The PDK used here is ASAP7 with modified .lib files: the timing, capacitance and power values were changed, while the .lef, .gds and wire RC files are unchanged. All results below are for the modified .lib, and differ from what the original PDK gives.

$ cat src/rtl/indicator_pkg.sv
// Shared constants and FSM encoding for the 7-segment indicator path.
// BCD_BLANK doubles as the indicator's index of its all-off segment pattern.
package indicator_pkg;

    localparam logic [3:0]  BCD_BLANK   = 4'd10;
    localparam int unsigned NUM_DIGITS  = 4;
    localparam int unsigned MAX_DISPLAY = 9999;
    localparam int unsigned BCD_W       = 4 * NUM_DIGITS;

    typedef enum logic [1:0] {
        IDLE,
        CONVERT,
        BLANK
    } conv_state_t;

    // Nibbles NUM_DIGITS-1..1 become blank while every higher nibble is blank; nibble 0 always shows.
    function automatic logic [BCD_W-1:0] blank_leading(input logic [BCD_W-1:0] bcd);
        logic [BCD_W-1:0] r;
        logic             leading;
        r       = bcd;
        leading = 1'b1;
        for (int unsigned i = NUM_DIGITS - 1; i >= 1; i--) begin
            if (leading && r[4*i +: 4] == 4'd0) begin
                r[4*i +: 4] = BCD_BLANK;
            end else begin
                leading = 1'b0;
            end
        end
        return r;
    endfunction

endpackage

$ cat src/rtl/bin_to_bcd_digits_if.sv
// Handshake and result bundle between the upstream value source and the BCD converter.
interface bin_to_bcd_digits_if
    import indicator_pkg::*;
#(
    parameter int unsigned WIDTH = 14
);
    logic             in_valid;
    logic             in_ready;
    logic [WIDTH-1:0] value;
    logic             out_valid;
    logic [BCD_W-1:0] digits_bcd;
    logic             overflow;

    modport master (
        output in_valid, value,
        input  in_ready, out_valid, digits_bcd, overflow
    );

    modport slave (
        input  in_valid, value,
        output in_ready, out_valid, digits_bcd, overflow
    );
endinterface

$ cat src/rtl/bin_to_bcd_digits_bcd_add3.sv
// Double-dabble digit correction: nibbles of 5 or more get +3 before each shift.
module bcd_add3 (
    input  logic [3:0] nibble,
    output logic [3:0] adjusted
);
    assign adjusted = (nibble >= 4'd5) ? nibble + 4'd3 : nibble;
endmodule

$ cat src/rtl/bin_to_bcd_digits.sv
// Sequential shift-and-add-3 binary-to-BCD converter with optional leading-zero blanking,
// feeding four registered digit codes to the 7-segment indicator.
module bin_to_bcd_digits
    import indicator_pkg::*;
#(
    parameter int unsigned WIDTH         = 14,
    parameter bit          BLANK_LEADING = 1'b1
) (
    input  logic                clk,
    input  logic                rst,
    bin_to_bcd_digits_if.slave  bus
);
    localparam int unsigned    CNT_W     = $clog2(WIDTH + 1);
    localparam logic [BCD_W-1:0] ALL_BLANK = {NUM_DIGITS{BCD_BLANK}};

    conv_state_t       state_q, state_d;
    logic [WIDTH-1:0]  shift_q;
    logic [BCD_W-1:0]  acc_q;
    logic [BCD_W-1:0]  acc_adj;
    logic [CNT_W-1:0]  cnt_q;
    logic              ovf_q;
    logic [BCD_W-1:0]  digits_q;
    logic              overflow_q;
    logic              out_valid_q;
    logic [BCD_W+WIDTH-1:0] shifted;

    for (genvar g = 0; g < NUM_DIGITS; g++) begin : g_add3
        bcd_add3 u_add3 (
            .nibble   (acc_q[4*g +: 4]),
            .adjusted (acc_adj[4*g +: 4])
        );
    end

    // Carry out of the top nibble falls off here; it only occurs for overflowing values.
    assign shifted = {acc_adj, shift_q} << 1;

    always_ff @(posedge clk) begin
        if (rst) begin
            state_q <= IDLE;
        end else begin
            state_q <= state_d;
        end
    end

    always_comb begin
        state_d = state_q;
        case (state_q)
            IDLE:    if (bus.in_valid) state_d = CONVERT;
            CONVERT: if (cnt_q == CNT_W'(1)) state_d = BLANK;
            BLANK:   state_d = IDLE;
            default: state_d = IDLE;
        endcase
    end

    always_ff @(posedge clk) begin
        if (rst) begin
            shift_q     <= '0;
            acc_q       <= '0;
            cnt_q       <= '0;
            ovf_q       <= 1'b0;
            digits_q    <= ALL_BLANK;
            overflow_q  <= 1'b0;
            out_valid_q <= 1'b0;
        end else begin
            out_valid_q <= 1'b0;
            case (state_q)
                IDLE: begin
                    if (bus.in_valid) begin
                        shift_q <= bus.value;
                        acc_q   <= '0;
                        cnt_q   <= CNT_W'(WIDTH);
                        ovf_q   <= 32'(bus.value) > MAX_DISPLAY;
                    end
                end
                CONVERT: begin
                    acc_q   <= shifted[BCD_W+WIDTH-1 -: BCD_W];
                    shift_q <= shifted[WIDTH-1:0];
                    cnt_q   <= cnt_q - CNT_W'(1);
                end
                BLANK: begin
                    if (ovf_q) begin
                        digits_q <= ALL_BLANK;
                    end else if (BLANK_LEADING) begin
                        digits_q <= blank_leading(acc_q);
                    end else begin
                        digits_q <= acc_q;
                    end
                    overflow_q  <= ovf_q;
                    out_valid_q <= 1'b1;
                end
                default: ;
            endcase
        end
    end

    assign bus.in_ready   = (state_q == IDLE);
    assign bus.out_valid  = out_valid_q;
    assign bus.digits_bcd = digits_q;
    assign bus.overflow   = overflow_q;

endmodule

$ cat src/flat_wrapper.sv
// flat-port wrapper written by rule: the top's interface ports become plain ports
module bin_to_bcd_digits_flat import indicator_pkg::*;
#(
    parameter int unsigned WIDTH         = 14,
    parameter bit          BLANK_LEADING = 1'b1
)
  (clk, rst, bus_in_valid, bus_value, bus_in_ready, bus_out_valid, bus_digits_bcd, bus_overflow);
  bin_to_bcd_digits_if #(.WIDTH(WIDTH)) bus_i ();
  input  logic clk;
  input  logic rst;
  input wire logic [$bits(bus_i.in_valid)-1:0] bus_in_valid;
  input wire logic [$bits(bus_i.value)-1:0] bus_value;
  output wire logic [$bits(bus_i.in_ready)-1:0] bus_in_ready;
  output wire logic [$bits(bus_i.out_valid)-1:0] bus_out_valid;
  output wire logic [$bits(bus_i.digits_bcd)-1:0] bus_digits_bcd;
  output wire logic [$bits(bus_i.overflow)-1:0] bus_overflow;
  assign bus_i.in_valid = bus_in_valid;
  assign bus_i.value = bus_value;
  assign bus_in_ready = bus_i.in_ready;
  assign bus_out_valid = bus_i.out_valid;
  assign bus_digits_bcd = bus_i.digits_bcd;
  assign bus_overflow = bus_i.overflow;
  bin_to_bcd_digits #(.WIDTH(WIDTH), .BLANK_LEADING(BLANK_LEADING)) u_core (.clk(clk), .rst(rst), .bus(bus_i));
endmodule
$ cat config.mk
export PLATFORM = asap7
export DESIGN_NAME = bin_to_bcd_digits_flat
export DESIGN_NICKNAME = d
export VERILOG_FILES = /design/src/rtl/indicator_pkg.sv /design/src/rtl/bin_to_bcd_digits_if.sv /design/src/rtl/bin_to_bcd_digits_bcd_add3.sv /design/src/rtl/bin_to_bcd_digits.sv /design/src/flat_wrapper.sv
export SDC_FILE = /design/constraint.sdc
export NUM_CORES = 1
export LEC_CHECK = 0
export BC_NLDM_LIB_FILES = /design/modified/asap7sc7p5t_AO_RVT_FF_nldm_211120.lib /design/modified/asap7sc7p5t_INVBUF_RVT_FF_nldm_220122.lib /design/modified/asap7sc7p5t_OA_RVT_FF_nldm_211120.lib /design/modified/asap7sc7p5t_SIMPLE_RVT_FF_nldm_211120.lib /design/modified/asap7sc7p5t_SEQ_RVT_FF_nldm_220123.lib
export BUFFER_PORTS_ARGS = -buffer_cell BUFx2_ASAP7_75t_R
export CAP_MARGIN = 20
export CORE_ASPECT_RATIO = 2
export CORE_UTILIZATION = 35
export CORNER = BC
export CTS_BUF_LIST = BUFx8_ASAP7_75t_R
export CTS_CLUSTER_SIZE = 8
export DETAILED_ROUTE_END_ITERATION = 10
export SLEW_MARGIN = 10
export SYNTH_ARGS = -nofsm -noshare
export SYNTH_HDL_FRONTEND = slang
export SYNTH_SLANG_ARGS = --single-unit
export TNS_END_PERCENT = 30
$ cat constraint.sdc
# times in ps, capacitances in fF
create_clock -name clk -period 310 [get_ports clk]
set_input_delay 15.5 -clock clk [delete_from_list [all_inputs] [get_ports clk]]
set_output_delay 15.5 -clock clk [all_outputs]
set_load 5 [all_outputs]
$ cat asap7_excerpts/config.mk
# Excerpt of asap7/config.mk
# The design's config.mk overrides what is set with ?=.
export DONT_USE_CELLS          = *x1p*_ASAP7* *xp*_ASAP7*
export DONT_USE_CELLS          += SDF* ICG*
export IO_PLACER_H             ?= M4
export IO_PLACER_V             ?= M5
export MIN_ROUTING_LAYER       ?= M2
export MIN_CLK_ROUTING_LAYER   ?= M4
export MAX_ROUTING_LAYER       ?= M7
$ cat asap7_excerpts/tech.lef
# Excerpt of asap7/lef/asap7_tech_1x_201209.lef
LAYER M2
  TYPE ROUTING ;
  DIRECTION HORIZONTAL ;
  WIDTH 0.018 ;
  PITCH 0.045 0.036 ;
END M2
LAYER M3
  TYPE ROUTING ;
  DIRECTION VERTICAL ;
  PITCH 0.036 ;
  WIDTH 0.018 ;
END M3
LAYER M4
  TYPE ROUTING ;
  DIRECTION HORIZONTAL ;
  PITCH 0.048 ;
  WIDTH 0.024 ;
END M4
LAYER M5
  TYPE ROUTING ;
  DIRECTION VERTICAL ;
  PITCH 0.048 ;
  WIDTH 0.024 ;
END M5
LAYER M6
  TYPE ROUTING ;
  DIRECTION HORIZONTAL ;
  PITCH 0.064 ;
  WIDTH 0.032 ;
END M6
LAYER M7
  TYPE ROUTING ;
  DIRECTION VERTICAL ;
  PITCH 0.064 ;
  WIDTH 0.032 ;
  TYPE ROUTING ;
  DIRECTION VERTICAL ;
END M7
# Excerpt of asap7/lef/asap7sc7p5t_28_R_1x_220121a.lef
SITE asap7sc7p5t
  CLASS CORE ;
  SIZE 0.054 BY 0.270 ;
END asap7sc7p5t
$ cat asap7_excerpts/setRC.tcl
# Excerpt of asap7/setRC.tcl
# Resistance in kohm and capacitance in fF, per um of wire. Final timing uses extracted values instead.
set_layer_rc -layer M2 -resistance 4.62311E-02 -capacitance 1.84542E-01
set_layer_rc -layer M3 -resistance 3.63251E-02 -capacitance 1.53955E-01
set_layer_rc -layer M4 -resistance 2.03083E-02 -capacitance 1.89434E-01
set_layer_rc -layer M5 -resistance 1.93005E-02 -capacitance 1.71593E-01
set_layer_rc -layer M6 -resistance 1.18619E-02 -capacitance 1.76146E-01
set_layer_rc -layer M7 -resistance 1.25311E-02 -capacitance 1.47030E-01
set_wire_rc -signal -resistance 3.23151E-02 -capacitance 1.73323E-01
set_wire_rc -clock -resistance 5.13971E-02 -capacitance 1.44549E-01
$ cat asap7_excerpts/modified/cells.lib
/* Modified .lib (not the original ASAP7 values) */
/* An excerpt, not the whole library; the values are the modified ones that the flow read. It holds,
   for a selection of cell families, the type with the most instances after synthesis (run 1). Some
   cells of the worst setup path after layout (run 1) are included. Some of that path's arcs have
   their delay table, with only the index points near the path's slews and loads. The other tables
   are samples, cut to their first index points. Units and nominal conditions, the same in each
   file, are given once. Everything else is left out. */
/* /design/modified/asap7sc7p5t_AO_RVT_FF_nldm_211120.lib (modified) */
library (asap7sc7p5t_AO_RVT_FF_nldm_211120) {
  delay_model : table_lookup;
  capacitive_load_unit (1,ff);
  leakage_power_unit : "1pW";
  time_unit : "1ps";
  voltage_unit : "1V";
  input_threshold_pct_fall : 50;
  input_threshold_pct_rise : 50;
  nom_voltage : 0.77;
  output_threshold_pct_fall : 50;
  output_threshold_pct_rise : 50;
  slew_lower_threshold_pct_fall : 10;
  slew_lower_threshold_pct_rise : 10;
  slew_upper_threshold_pct_fall : 90;
  slew_upper_threshold_pct_rise : 90;
  lu_table_template (delay_template_7x7_x1) {
    variable_1 : input_net_transition;
    variable_2 : total_output_net_capacitance;
  }
  power_lut_template (power_template_7x7_x1) {
    variable_1 : input_transition_time;
    variable_2 : total_output_net_capacitance;
  }
  cell (AO21x1_ASAP7_75t_R) {
    area : 0.08748;
    leakage_power () {
      value : 54.13;
    }
    pin (Y) {
      direction : output;
      function : "(A1 * A2) + (B)";
      max_capacitance : 46.08;
      internal_power () {
        related_pin : "B";
        when : "(!A1 * !A2)";
        rise_power (power_template_7x7_x1) {
          index_1 ("5, 10, 20");
          index_2 ("0.72, 1.44, 2.88");
          values ( \
            "0.0871941, 0.0912961, 0.0948535", \
            "0.0830074, 0.0863828, 0.0900648", \
            "0.080556, 0.0836157, 0.0875042" \
          );
        }
      }
    }
    pin (A1) {
      direction : input;
      capacitance : 0.607608;
    }
    pin (A2) {
      direction : input;
      capacitance : 0.62149;
    }
    pin (B) {
      direction : input;
      capacitance : 0.621774;
    }
  }
  cell (AOI211x1_ASAP7_75t_R) {
    area : 0.17496;
    pin (Y) {
      direction : output;
      function : "(!A1 * !B * !C) + (!A2 * !B * !C)";
      max_capacitance : 46.08;
      timing () {
        related_pin : "A2";
        timing_sense : negative_unate;
        timing_type : combinational;
        cell_fall (delay_template_7x7_x1) {
          index_1 ("40, 80");
          index_2 ("0.72, 1.44");
          values ( \
            "36.704, 43.7371", \
            "47.4795, 56.464" \
          );
        }
      }
    }
    pin (A1) {
      direction : input;
      capacitance : 0.897455;
    }
    pin (A2) {
      direction : input;
      capacitance : 0.97706;
    }
    pin (B) {
      direction : input;
      capacitance : 0.955572;
    }
    pin (C) {
      direction : input;
      capacitance : 1.03849;
    }
  }
}
/* /design/modified/asap7sc7p5t_INVBUF_RVT_FF_nldm_220122.lib (modified) */
library (asap7sc7p5t_INVBUF_RVT_FF_nldm_211120) {
  lu_table_template (delay_template_7x7_x1) {
    variable_1 : input_net_transition;
    variable_2 : total_output_net_capacitance;
  }
  cell (BUFx2_ASAP7_75t_R) {
    area : 0.0729;
    leakage_power () {
      value : 111.333;
    }
    pin (Y) {
      direction : output;
      function : "A";
      max_capacitance : 92.16;
    }
    pin (A) {
      direction : input;
      capacitance : 0.588583;
    }
  }
  cell (BUFx3_ASAP7_75t_R) {
    area : 0.08748;
    pin (Y) {
      direction : output;
      function : "A";
      max_capacitance : 92.16;
      timing () {
        related_pin : "A";
        timing_sense : positive_unate;
        timing_type : combinational;
        cell_rise (delay_template_7x7_x1) {
          index_1 ("40, 80");
          index_2 ("11.52, 23.04, 46.08");
          values ( \
            "54.1271, 72.972, 110.538", \
            "63.0121, 81.9702, 119.544" \
          );
        }
      }
    }
    pin (A) {
      direction : input;
      capacitance : 0.707383;
    }
  }
  cell (INVx1_ASAP7_75t_R) {
    area : 0.04374;
    leakage_power () {
      value : 22.179;
    }
    pin (Y) {
      direction : output;
      function : "!A";
      max_capacitance : 46.08;
    }
    pin (A) {
      direction : input;
      capacitance : 0.731576;
    }
  }
  cell (INVx3_ASAP7_75t_R) {
    area : 0.0729;
    pin (Y) {
      direction : output;
      function : "!A";
      max_capacitance : 92.16;
      timing () {
        related_pin : "A";
        timing_sense : negative_unate;
        timing_type : combinational;
        cell_fall (delay_template_7x7_x1) {
          index_1 ("20, 40, 80");
          index_2 ("5.76, 11.52");
          values ( \
            "18.2797, 26.4053", \
            "23.4832, 34.3111", \
            "29.9935, 44.4727" \
          );
        }
      }
    }
    pin (A) {
      direction : input;
      capacitance : 2.09661;
    }
  }
}
/* /design/modified/asap7sc7p5t_OA_RVT_FF_nldm_211120.lib (modified) */
library (asap7sc7p5t_OA_RVT_FF_nldm_211120) {
  lu_table_template (delay_template_7x7_x1) {
    variable_1 : input_net_transition;
    variable_2 : total_output_net_capacitance;
  }
  power_lut_template (power_template_7x7_x1) {
    variable_1 : input_transition_time;
    variable_2 : total_output_net_capacitance;
  }
  cell (OA211x2_ASAP7_75t_R) {
    area : 0.11664;
    leakage_power () {
      value : 99.9817;
    }
    pin (Y) {
      direction : output;
      function : "(A1 * B * C) + (A2 * B * C)";
      max_capacitance : 92.16;
      internal_power () {
        related_pin : "C";
        when : "(!A1 * A2 * B)";
        rise_power (power_template_7x7_x1) {
          index_1 ("5, 10, 20");
          index_2 ("1.44, 2.88");
          values ( \
            "0.287826, 0.295351", \
            "0.285157, 0.292427", \
            "0.281844, 0.287986" \
          );
        }
      }
    }
    pin (A1) {
      direction : input;
      capacitance : 0.492461;
    }
    pin (A2) {
      direction : input;
      capacitance : 0.519081;
    }
    pin (B) {
      direction : input;
      capacitance : 0.397685;
    }
    pin (C) {
      direction : input;
      capacitance : 0.407008;
    }
  }
  cell (OAI21x1_ASAP7_75t_R) {
    area : 0.11664;
    pin (Y) {
      direction : output;
      function : "(!A1 * !A2) + (!B)";
      max_capacitance : 46.08;
      timing () {
        related_pin : "A1";
        timing_sense : negative_unate;
        timing_type : combinational;
        cell_rise (delay_template_7x7_x1) {
          index_1 ("40, 80, 160");
          index_2 ("2.88, 5.76, 11.52, 23.04");
          values ( \
            "28.7735, 39.4704, 57.5928, 93.4267", \
            "37.8282, 51.5691, 73.1294, 109.61", \
            "50.3873, 68.38, 96.8738, 141.324" \
          );
        }
      }
    }
    pin (A1) {
      direction : input;
      capacitance : 1.12768;
    }
    pin (A2) {
      direction : input;
      capacitance : 0.981817;
    }
    pin (B) {
      direction : input;
      capacitance : 1.25479;
    }
  }
}
/* /design/modified/asap7sc7p5t_SIMPLE_RVT_FF_nldm_211120.lib (modified) */
library (asap7sc7p5t_SIMPLE_RVT_FF_nldm_250407) {
  lu_table_template (delay_template_7x7) {
    variable_1 : input_net_transition;
    variable_2 : total_output_net_capacitance;
  }
  cell (AND4x1_ASAP7_75t_R) {
    area : 0.10206;
    cell_leakage_power : 82.1462;
    leakage_power () {
      value : 82.1462;
    }
    pin (Y) {
      direction : output;
      function : "(A * B * C * D)";
      max_capacitance : 46.08;
      timing () {
        related_pin : "A";
        timing_sense : positive_unate;
        timing_type : combinational;
        cell_rise (delay_template_7x7) {
          index_1 ("5, 10");
          index_2 ("0.72, 1.44, 2.88");
          values ( \
            "31.5969, 36.3865, 44.4266", \
            "33.5186, 38.306, 46.326" \
          );
        }
      }
    }
    pin (A) {
      direction : input;
      capacitance : 0.486617;
    }
    pin (B) {
      direction : input;
      capacitance : 0.454256;
    }
    pin (C) {
      direction : input;
      capacitance : 0.452962;
    }
    pin (D) {
      direction : input;
      capacitance : 0.466241;
    }
  }
  cell (NAND2x1_ASAP7_75t_R) {
    area : 0.08748;
    cell_leakage_power : 51.116;
    leakage_power () {
      value : 51.116;
    }
    pin (Y) {
      direction : output;
      function : "(!A) + (!B)";
      max_capacitance : 46.08;
      timing () {
        related_pin : "A";
        timing_sense : negative_unate;
        timing_type : combinational;
        cell_rise (delay_template_7x7) {
          index_1 ("5, 10");
          index_2 ("0.72, 1.44, 2.88");
          values ( \
            "11.5549, 14.5382, 20.3375", \
            "13.997, 16.9982, 22.8369" \
          );
        }
      }
    }
    pin (A) {
      direction : input;
      capacitance : 1.03582;
    }
    pin (B) {
      direction : input;
      capacitance : 1.03733;
    }
  }
  cell (NOR2x1_ASAP7_75t_R) {
    area : 0.08748;
    cell_leakage_power : 34.8634;
    leakage_power () {
      value : 34.8634;
    }
    pin (Y) {
      direction : output;
      function : "(!A * !B)";
      max_capacitance : 46.08;
      timing () {
        related_pin : "A";
        timing_sense : negative_unate;
        timing_type : combinational;
        cell_rise (delay_template_7x7) {
          index_1 ("5, 10, 20");
          index_2 ("0.72, 1.44");
          values ( \
            "9.67885, 12.3736", \
            "11.4174, 14.1981", \
            "13.6572, 16.9726" \
          );
        }
      }
    }
    pin (A) {
      direction : input;
      capacitance : 1.13302;
    }
    pin (B) {
      direction : input;
      capacitance : 1.14836;
    }
  }
  cell (OR3x1_ASAP7_75t_R) {
    area : 0.08748;
    cell_leakage_power : 78.6312;
    leakage_power () {
      value : 78.6312;
    }
    pin (Y) {
      direction : output;
      function : "(A) + (B) + (C)";
      max_capacitance : 46.08;
      timing () {
        related_pin : "A";
        timing_sense : positive_unate;
        timing_type : combinational;
        cell_rise (delay_template_7x7) {
          index_1 ("5, 10");
          index_2 ("0.72, 1.44, 2.88");
          values ( \
            "19.1722, 23.1669, 30.6543", \
            "21.873, 25.8728, 33.3746" \
          );
        }
      }
    }
    pin (A) {
      direction : input;
      capacitance : 0.607936;
    }
    pin (B) {
      direction : input;
      capacitance : 0.570264;
    }
    pin (C) {
      direction : input;
      capacitance : 0.601029;
    }
  }
  cell (XNOR2x2_ASAP7_75t_R) {
    area : 0.16038;
    cell_leakage_power : 111.143;
    leakage_power () {
      value : 111.143;
    }
    pin (Y) {
      direction : output;
      function : "(A * B) + (!A * !B)";
      max_capacitance : 92.16;
      timing () {
        related_pin : "A";
        timing_sense : non_unate;
        timing_type : combinational;
        cell_rise (delay_template_7x7) {
          index_1 ("5, 10, 20");
          index_2 ("1.44, 2.88");
          values ( \
            "30.8956, 34.274", \
            "32.6171, 36.0036", \
            "35.6302, 39.0124" \
          );
        }
      }
    }
    pin (A) {
      direction : input;
      capacitance : 0.81168;
    }
    pin (B) {
      direction : input;
      capacitance : 0.760755;
    }
  }
}
/* /design/modified/asap7sc7p5t_SEQ_RVT_FF_nldm_220123.lib (modified) */
library (asap7sc7p5t_SEQ_RVT_FF_nldm_220123) {
  lu_table_template (delay_template_7x7) {
    variable_1 : input_net_transition;
    variable_2 : total_output_net_capacitance;
  }
  power_lut_template (passive_power_template_7x1) {
    variable_1 : input_transition_time;
  }
  cell (DFFHQNx1_ASAP7_75t_R) {
    area : 0.2916;
    leakage_power () {
      value : 105.489;
    }
    pin (QN) {
      direction : output;
      function : "IQN";
      max_capacitance : 46.08;
      timing () {
        related_pin : "CLK";
        timing_sense : non_unate;
        timing_type : rising_edge;
        cell_rise (delay_template_7x7) {
          index_1 ("20, 40, 80");
          index_2 ("2.88, 5.76, 11.52, 23.04");
          values ( \
            "50.8711, 60.8098, 78.2029, 111.344", \
            "54.915, 64.8525, 82.2454, 115.391", \
            "60.174, 70.1131, 87.4948, 120.653" \
          );
        }
      }
    }
    pin (CLK) {
      direction : input;
      capacitance : 0.391508;
      internal_power () {
        when : "(!D * !QN)";
        fall_power (passive_power_template_7x1) {
          index_1 ("5, 10");
          values ( \
            "0.934321, 0.926779" \
          );
        }
      }
    }
    pin (D) {
      direction : input;
      capacitance : 0.466012;
    }
    ff (IQN,IQNN) {
      clocked_on : "CLK";
      next_state : "!D";
    }
  }
}
The following results are with the modified .lib, not the original.
======== The excerpt's cells in the synthesized netlist (run 1) ========
cells by type
  cell                           number  area (um2)
  DFFHQNx1                       55      16.038
  INVx1                          33      1.443
  OA211x2                        20      2.333
  AO21x1                         17      1.487
  OAI21x1                        16      1.866
  AOI211x1                       14      2.449
  NAND2x1                        12      1.050
  BUFx2                          11      0.802
  AND4x1                         10      1.021
  BUFx3                          9       0.787
  NOR2x1                         5       0.437
  OR3x1                          5       0.437
  XNOR2x2                        3       0.481
  INVx3                          1       0.073
  types not in the excerpt (16)  72      8.952
  total                          283     39.658

======== Slew, load and delay along the final worst setup path (run 1) ========
Loads are pin plus wire capacitance. Wire resistance can move a delay away from a plain table lookup.
start of the path
  path type ............................... flip-flop to flip-flop
  clock arrival at the launching flip-flop .. 70.5 ps
arc by arc
  cell      arc        edges         input wire delay (ps)  input slew (ps)  load (fF)  cell delay (ps)  output arrival (ps)
  DFFHQNx1  CLK to QN  rise to rise  0.0                    23.1             9.78       73.1             143.6
  INVx3     A to Y     rise to fall  0.7                    73.7             8.60       35.4             179.7
  OAI21x1   A1 to Y    fall to rise  0.7                    49.6             8.71       51.7             232.1
  BUFx3     A to Y     rise to rise  0.9                    78.0             14.51      66.5             299.5
  AOI211x1  A2 to Y    rise to fall  2.6                    63.6             0.52       40.8             342.8
at the end point
  arrival time ............................ 342.9 ps
  required time ........................... 373.4 ps
  path slack .............................. 30.5 ps

The following results are with the modified .lib, not the original.
==> impl_metrics.ini, run 1 <==
[sta]
fin_skew_ps = 2.75
fin_crit_ps = 279
slew_headroom = 0.503
setup_viol = 0
rsz0062_at_grt = false
fin_crit_sh = 0.902
clock.fmax_mhz = 3580
tightest_slew_ps = 159
hold_violations = 0
drv_slew = 0
finalSetupTns_ps = 0

[critical_path]
worstSetupEndpointType = flip-flop
critPathMaxFanout = 13
crit_path_start = u_core.state_q[0]
r2r_start = u_core.state_q[0]
critical_path_class = reg -> reg
required_ps = 373
crit_arrival_ps = 343
cp-start-kind = flip-flop

[synth]
synth.largest_area_cell = DFFHQNx1
synth_seq_cells = 55
syn-instance-count = 283
ys_seq_area_frac = 0.404
syn_avg_cell_area_um2 = 0.140
syn_nets = 300
synth_top_area_frac = 0.404
yosysUniqueCellTypes = 30
synth_area_um2 = 39.7
yosysWarnings = 1
synth_area_leaders = DFFHQNx1 (40%), AOI211x1 (6.2%), OAI22x1 (5.9%), OA211x2 (5.9%), OAI21x1 (4.7%)

[drt]
via_count = 2669
wl_m4_um = 42
ant_nets = 0
wl_per_cell_um = 1.84
drtPass1Iterations = 2
viasPerCell = 6.21
route.m3.wl_um = 443
drc_errors = 0
highest_layer = M5
wl_um = 791
wl_m2_um = 278
drtIter0Drc = 62

[clock_tree]
hold_buffers = 14
cts_tree = built
cts_made_buffers = 5
clock_latency_ps = 71
h-tree-depth = 2
clkTransAtPathRegs_ps = 23
postCtsSetupBuffers = 0
cts_resized = 0
clock-sinks = 55
cts.path.max_buffers = 2
ctsRootBufferMaster = BUFx8

[die]
dieHeight_um = 17.1
die-area_um2 = 162
rows = 55
die_x_um = 9.53
initial_core_util = 0.358
core-area_um2 = 111
io_pins = 36

[worst_hold_path]
hold_path.class = in -> reg
hp-start = bus_value[0]

[pwr]
power_w = 0.000657
max-vdd-ir-drop_mv = 2.90
pwr_density_cell_nw_per_um2 = 14400
p_leak_nw = 22.8

[finish]
layout_commonest_cell = DFFHQNx1
drive_gt1_frac = 0.372
areaGrowthSynthToFinish_pct = 15.3
most-common-layout-cells = DFFHQNx1 (55), BUFx2 (49), INVx1 (34)
fin_util = 0.413
fillers = 587
multi_input_area_um2 = 19.7
final_nets = 337
diodes = 0
seqCellArea_um2 = 16.0

[global_routing]
grt_overflow = 0
grt_max_degree = 31
grt_pass1_vias = 2566
grt_usage = 0.0620
grt_pass1_wl_um = 1250

[placement]
port_buffers = 35
dpl.hpwl_um = 582
finalWeightedCongestion = 0.504

[status]
status = completed

[run]
drv_cap = 0
==> where the power goes <==
group | internal (W) | switching (W) | total (W)
registers | 0.000366 | 0.0000113 | 0.000377
logic | 0.0000571 | 0.0000545 | 0.000112
clock network | 0.0000978 | 0.0000700 | 0.000168
total | 0.000521 | 0.000136 | 0.000657
==> layer usage <==
metal / track usage / vias up
M1: - / 1079
M2: 0.118 / 1460
M3: 0.142 / 108
M4: 0.0154 / 22
M5: 0.0222 / 0
M6: 0 / 0
M7: 0 / -
==> sequential cells by signal (all words and copies together) (netlist names) <==
signal / count
u_core.bus.out_valid: 1
u_core.bus.overflow: 1
u_core.ovf_q: 1
u_core.cnt_q: 4
u_core.acc_q: 16
u_core.state_q: 2
u_core.bus.digits_bcd: 16
u_core.shift_q: 14
==> worst max-delay path, stage by stage, from the launching register on <==
cell,delay (ps)
DFFHQNx1,73
INVx3,35
OAI21x1,52
BUFx3,67
AOI211x1,41
==> kinds of logic after synthesis <==
group / after synthesis / synth area share
AO/OA/AOI/OAI: 110 / 0.346
AND/OR/NAND/NOR: 51 / 0.128
buffers and inverters: 61 / 0.0982
flip-flops: 55 / 0.404
XOR/XNOR: 6 / 0.0243
==> synthesized netlist by cell type (all sizes together) <==
master	count
DFFHQN	55
INV	36
BUF	25
OA211	20
AO21	17
NAND2	16
OAI21	16
OAI22	16
AOI211	14
AND4	10
OA21	10
AND2	7
AND3	5
AOI21	5
NOR2	5
OR3	5
AO32	4
OA22	4
OA33	4
XNOR2	3
XOR2	3
OR4	2
NOR3	1
==> per-stage QoR <==
| step | instance area (µm²) | hold slack [ps] | setup WS [ps] | instances |
|---|---|---|---|---|
| global placement | 43.7 | 39.6 | 38.2 | 409 |
| floorplan | 39.7 | 38.4 | 65.1 | 283 |
| detailed placement | 43.7 | 40.0 | 31.9 | 409 |
| finish | 45.7 | 2.30 | 30.5 | 430 |
| global route | 45.7 | 1.18 | 15.0 | 430 |
| CTS | 45.7 | 1.00 | 31.9 | 430 |
==> area by class of cell <==
type	count	area share
Sequential cell	55	0.351
Clock inverter	2	0.00223
Multi-Input combinational cell	167	0.431
Tap cell	110	0.0701
Clock buffer	5	0.0191
Inverter	36	0.0357
Timing Repair Buffer	55	0.0909
==> path summary, 6_finish.rpt <==
check / endpoint / slack, ps / depth (start not counted)
min reg2reg: u_core.bus.digits_bcd[12] / 41 / 1
max: u_core.shift_q[2] / 31 / 4
max reg2reg: u_core.shift_q[2] / 31 / 4
min: u_core.shift_q[0] / 2 / 3
No activity file was read; power rests on OpenSTA's default activity.
==> run 2, diff against run 1 <==
PLACE_DENSITY_LB_ADDON = 0.08   (was not set)
The following results are with the modified .lib, not the original.
==> run 2 against run 1 <==
  * Wire length is the same
  * Clock skew grew 0.43 ps
  * Sequential cell count is the same
  * Via count shrank 1.9%
  * Register-to-register slack gained 15 ps
  * Critical path depth shrank 1
  * Non-clock buffer count grew 1
  * Sequential power is essentially flat
  * Largest power group unchanged
==> impl_metrics.ini, run 2 (synthesis results as in run 1) <==
[drt]
drtPass1Iterations = 2
wl_m4_um = 38
route.m3.wl_um = 432
wl_um = 791
viasPerCell = 6.07
drc_errors = 0
highest_layer = M5
wl_m2_um = 295
wl_per_cell_um = 1.84
drtIter0Drc = 45
ant_nets = 0
via_count = 2617

[clock_tree]
cts_resized = 0
ctsRootBufferMaster = BUFx8
cts.path.max_buffers = 2
clkTransAtPathRegs_ps = 23
postCtsSetupBuffers = 0
clock_latency_ps = 71
h-tree-depth = 2
cts_made_buffers = 5
hold_buffers = 15
clock-sinks = 55
cts_tree = built

[finish]
areaGrowthSynthToFinish_pct = 16.0
fin_cells = 431
drive_gt1_frac = 0.374
layout_commonest_cell = DFFHQNx1
final_nets = 338
fillers = 575
diodes = 0
most-common-layout-cells = DFFHQNx1 (55), BUFx2 (50), INVx1 (34)

[sta]
drv_slew = 0
slew_headroom = 0.514
finalSetupTns_ps = 0
fin_crit_sh = 0.894
postLayoutSetupSlackWorst_ps = 33.0
fin_skew_ps = 3.17
rsz0062_at_grt = false
tightest_slew_ps = 156
clock.fmax_mhz = 3610
setup_viol = 0
fin_crit_ps = 277
hold_violations = 0

[pwr]
p_comb_frac = 0.169
switching_share = 0.202
max-vdd-ir-drop_mv = 3.72
p_leak_nw = 23.2
pwr_density_cell_nw_per_um2 = 14700
switching_power_w = 0.000137
cell_internal_pwr_w = 0.000540
sequentialPowerShare = 0.555
clock_power_share = 0.276

[critical_path]
crit_arrival_ps = 262
critical_path_class = reg -> out
worstSetupEndpointType = output port
required_ps = 295
cp-start-kind = flip-flop
critPathMaxFanout = 23

[global_routing]
grt_pass1_wl_um = 1270
grt_usage = 0.0637
grt_overflow = 0
grt_pass1_vias = 2563
grt_max_degree = 28

[status]
status = completed

[die]
initial_core_util = 0.358
io_pins = 36
die_x_um = 9.53
rows = 55
die-area_um2 = 162
dieHeight_um = 17.1
core-area_um2 = 111

[run]
drv_cap = 0

[worst_hold_path]
hold_path.class = in -> reg

[placement]
dp_cells = 409
dpl.hpwl_um = 591
finalWeightedCongestion = 0.500
port_buffers = 35
pre_cts_ws_ps = 42.4
run 2: changes by cell type in the layout (fill, tap and decap cells not counted), sizes merged:
cell  before  now
BUF       60   62
INV       38   37
run 2: per-layer routing:
metal | vias up | GRT usage
M1 | 1081 | -
M7 | - | 0
M2 | 1442 | 0.123
M5 | 0 | 0.0237
M3 | 77 | 0.143
M6 | 0 | 0
M4 | 17 | 0.0170
run 2: power by group through the flow:
| stage | logic (W) | clock network (W) | registers, W |
|---|---|---|---|
| after CTS | 0.000116 | 0.000190 | 0.000376 |
| final | 0.000115 | 0.000187 | 0.000376 |
| after global placement | 0.000110 | 0 | 0.000390 |
| after detailed placement | 0.000110 | 0 | 0.000390 |
| after global routing | 0.000120 | 0.000198 | 0.000377 |
| after floorplan | 0.0000974 | 0 | 0.000389 |
run 2: worst paths after layout:
path                                          startpoint                       end  slack, ps  cells past startpoint
worst min register to register  u_core.bus.digits_bcd[6]  u_core.bus.digits_bcd[6]         41                      1
worst min-delay path                                 rst          u_core.acc_q[11]          4                      3
worst max register to register         u_core.state_q[1]  u_core.bus.digits_bcd[0]         46                      5
worst max-delay path                   u_core.state_q[0]              bus_in_ready         33                      3
run 2: area by class of cell:
class / instances / area (µm²) / area share
Inverter: 36 / 1.63 / 0.0355
Sequential cell: 55 / 16.0 / 0.349
Timing Repair Buffer: 56 / 4.29 / 0.0932
Clock buffer: 6 / 1.05 / 0.0228
Multi-Input combinational cell: 167 / 19.7 / 0.429
Tap cell: 110 / 3.21 / 0.0698
Clock inverter: 1 / 0.0437 / 0.000951
run 2: metrics by stage:
| stage | hold WS [ps] | total power, W | util | cell area [µm²] |
|---|---|---|---|---|
| after floorplan | 38.4 | 0.000486 | - | 39.7 |
| after global placement | 39.6 | 0.000500 | 0.396 | 43.8 |
| after detailed placement | 40.0 | 0.000501 | 0.396 | 43.8 |
| after CTS | 1.19 | 0.000682 | 0.416 | 46.0 |
| after global routing | 2.99 | 0.000695 | 0.416 | 46.0 |
| final | 3.99 | 0.000677 | 0.416 | 46.0 |
run 2: critical path: stages, from the launching register on:
cell	delay, ps
DFFHQNx1	53
BUFx6f	50
AND2x4	43
BUFx2	40
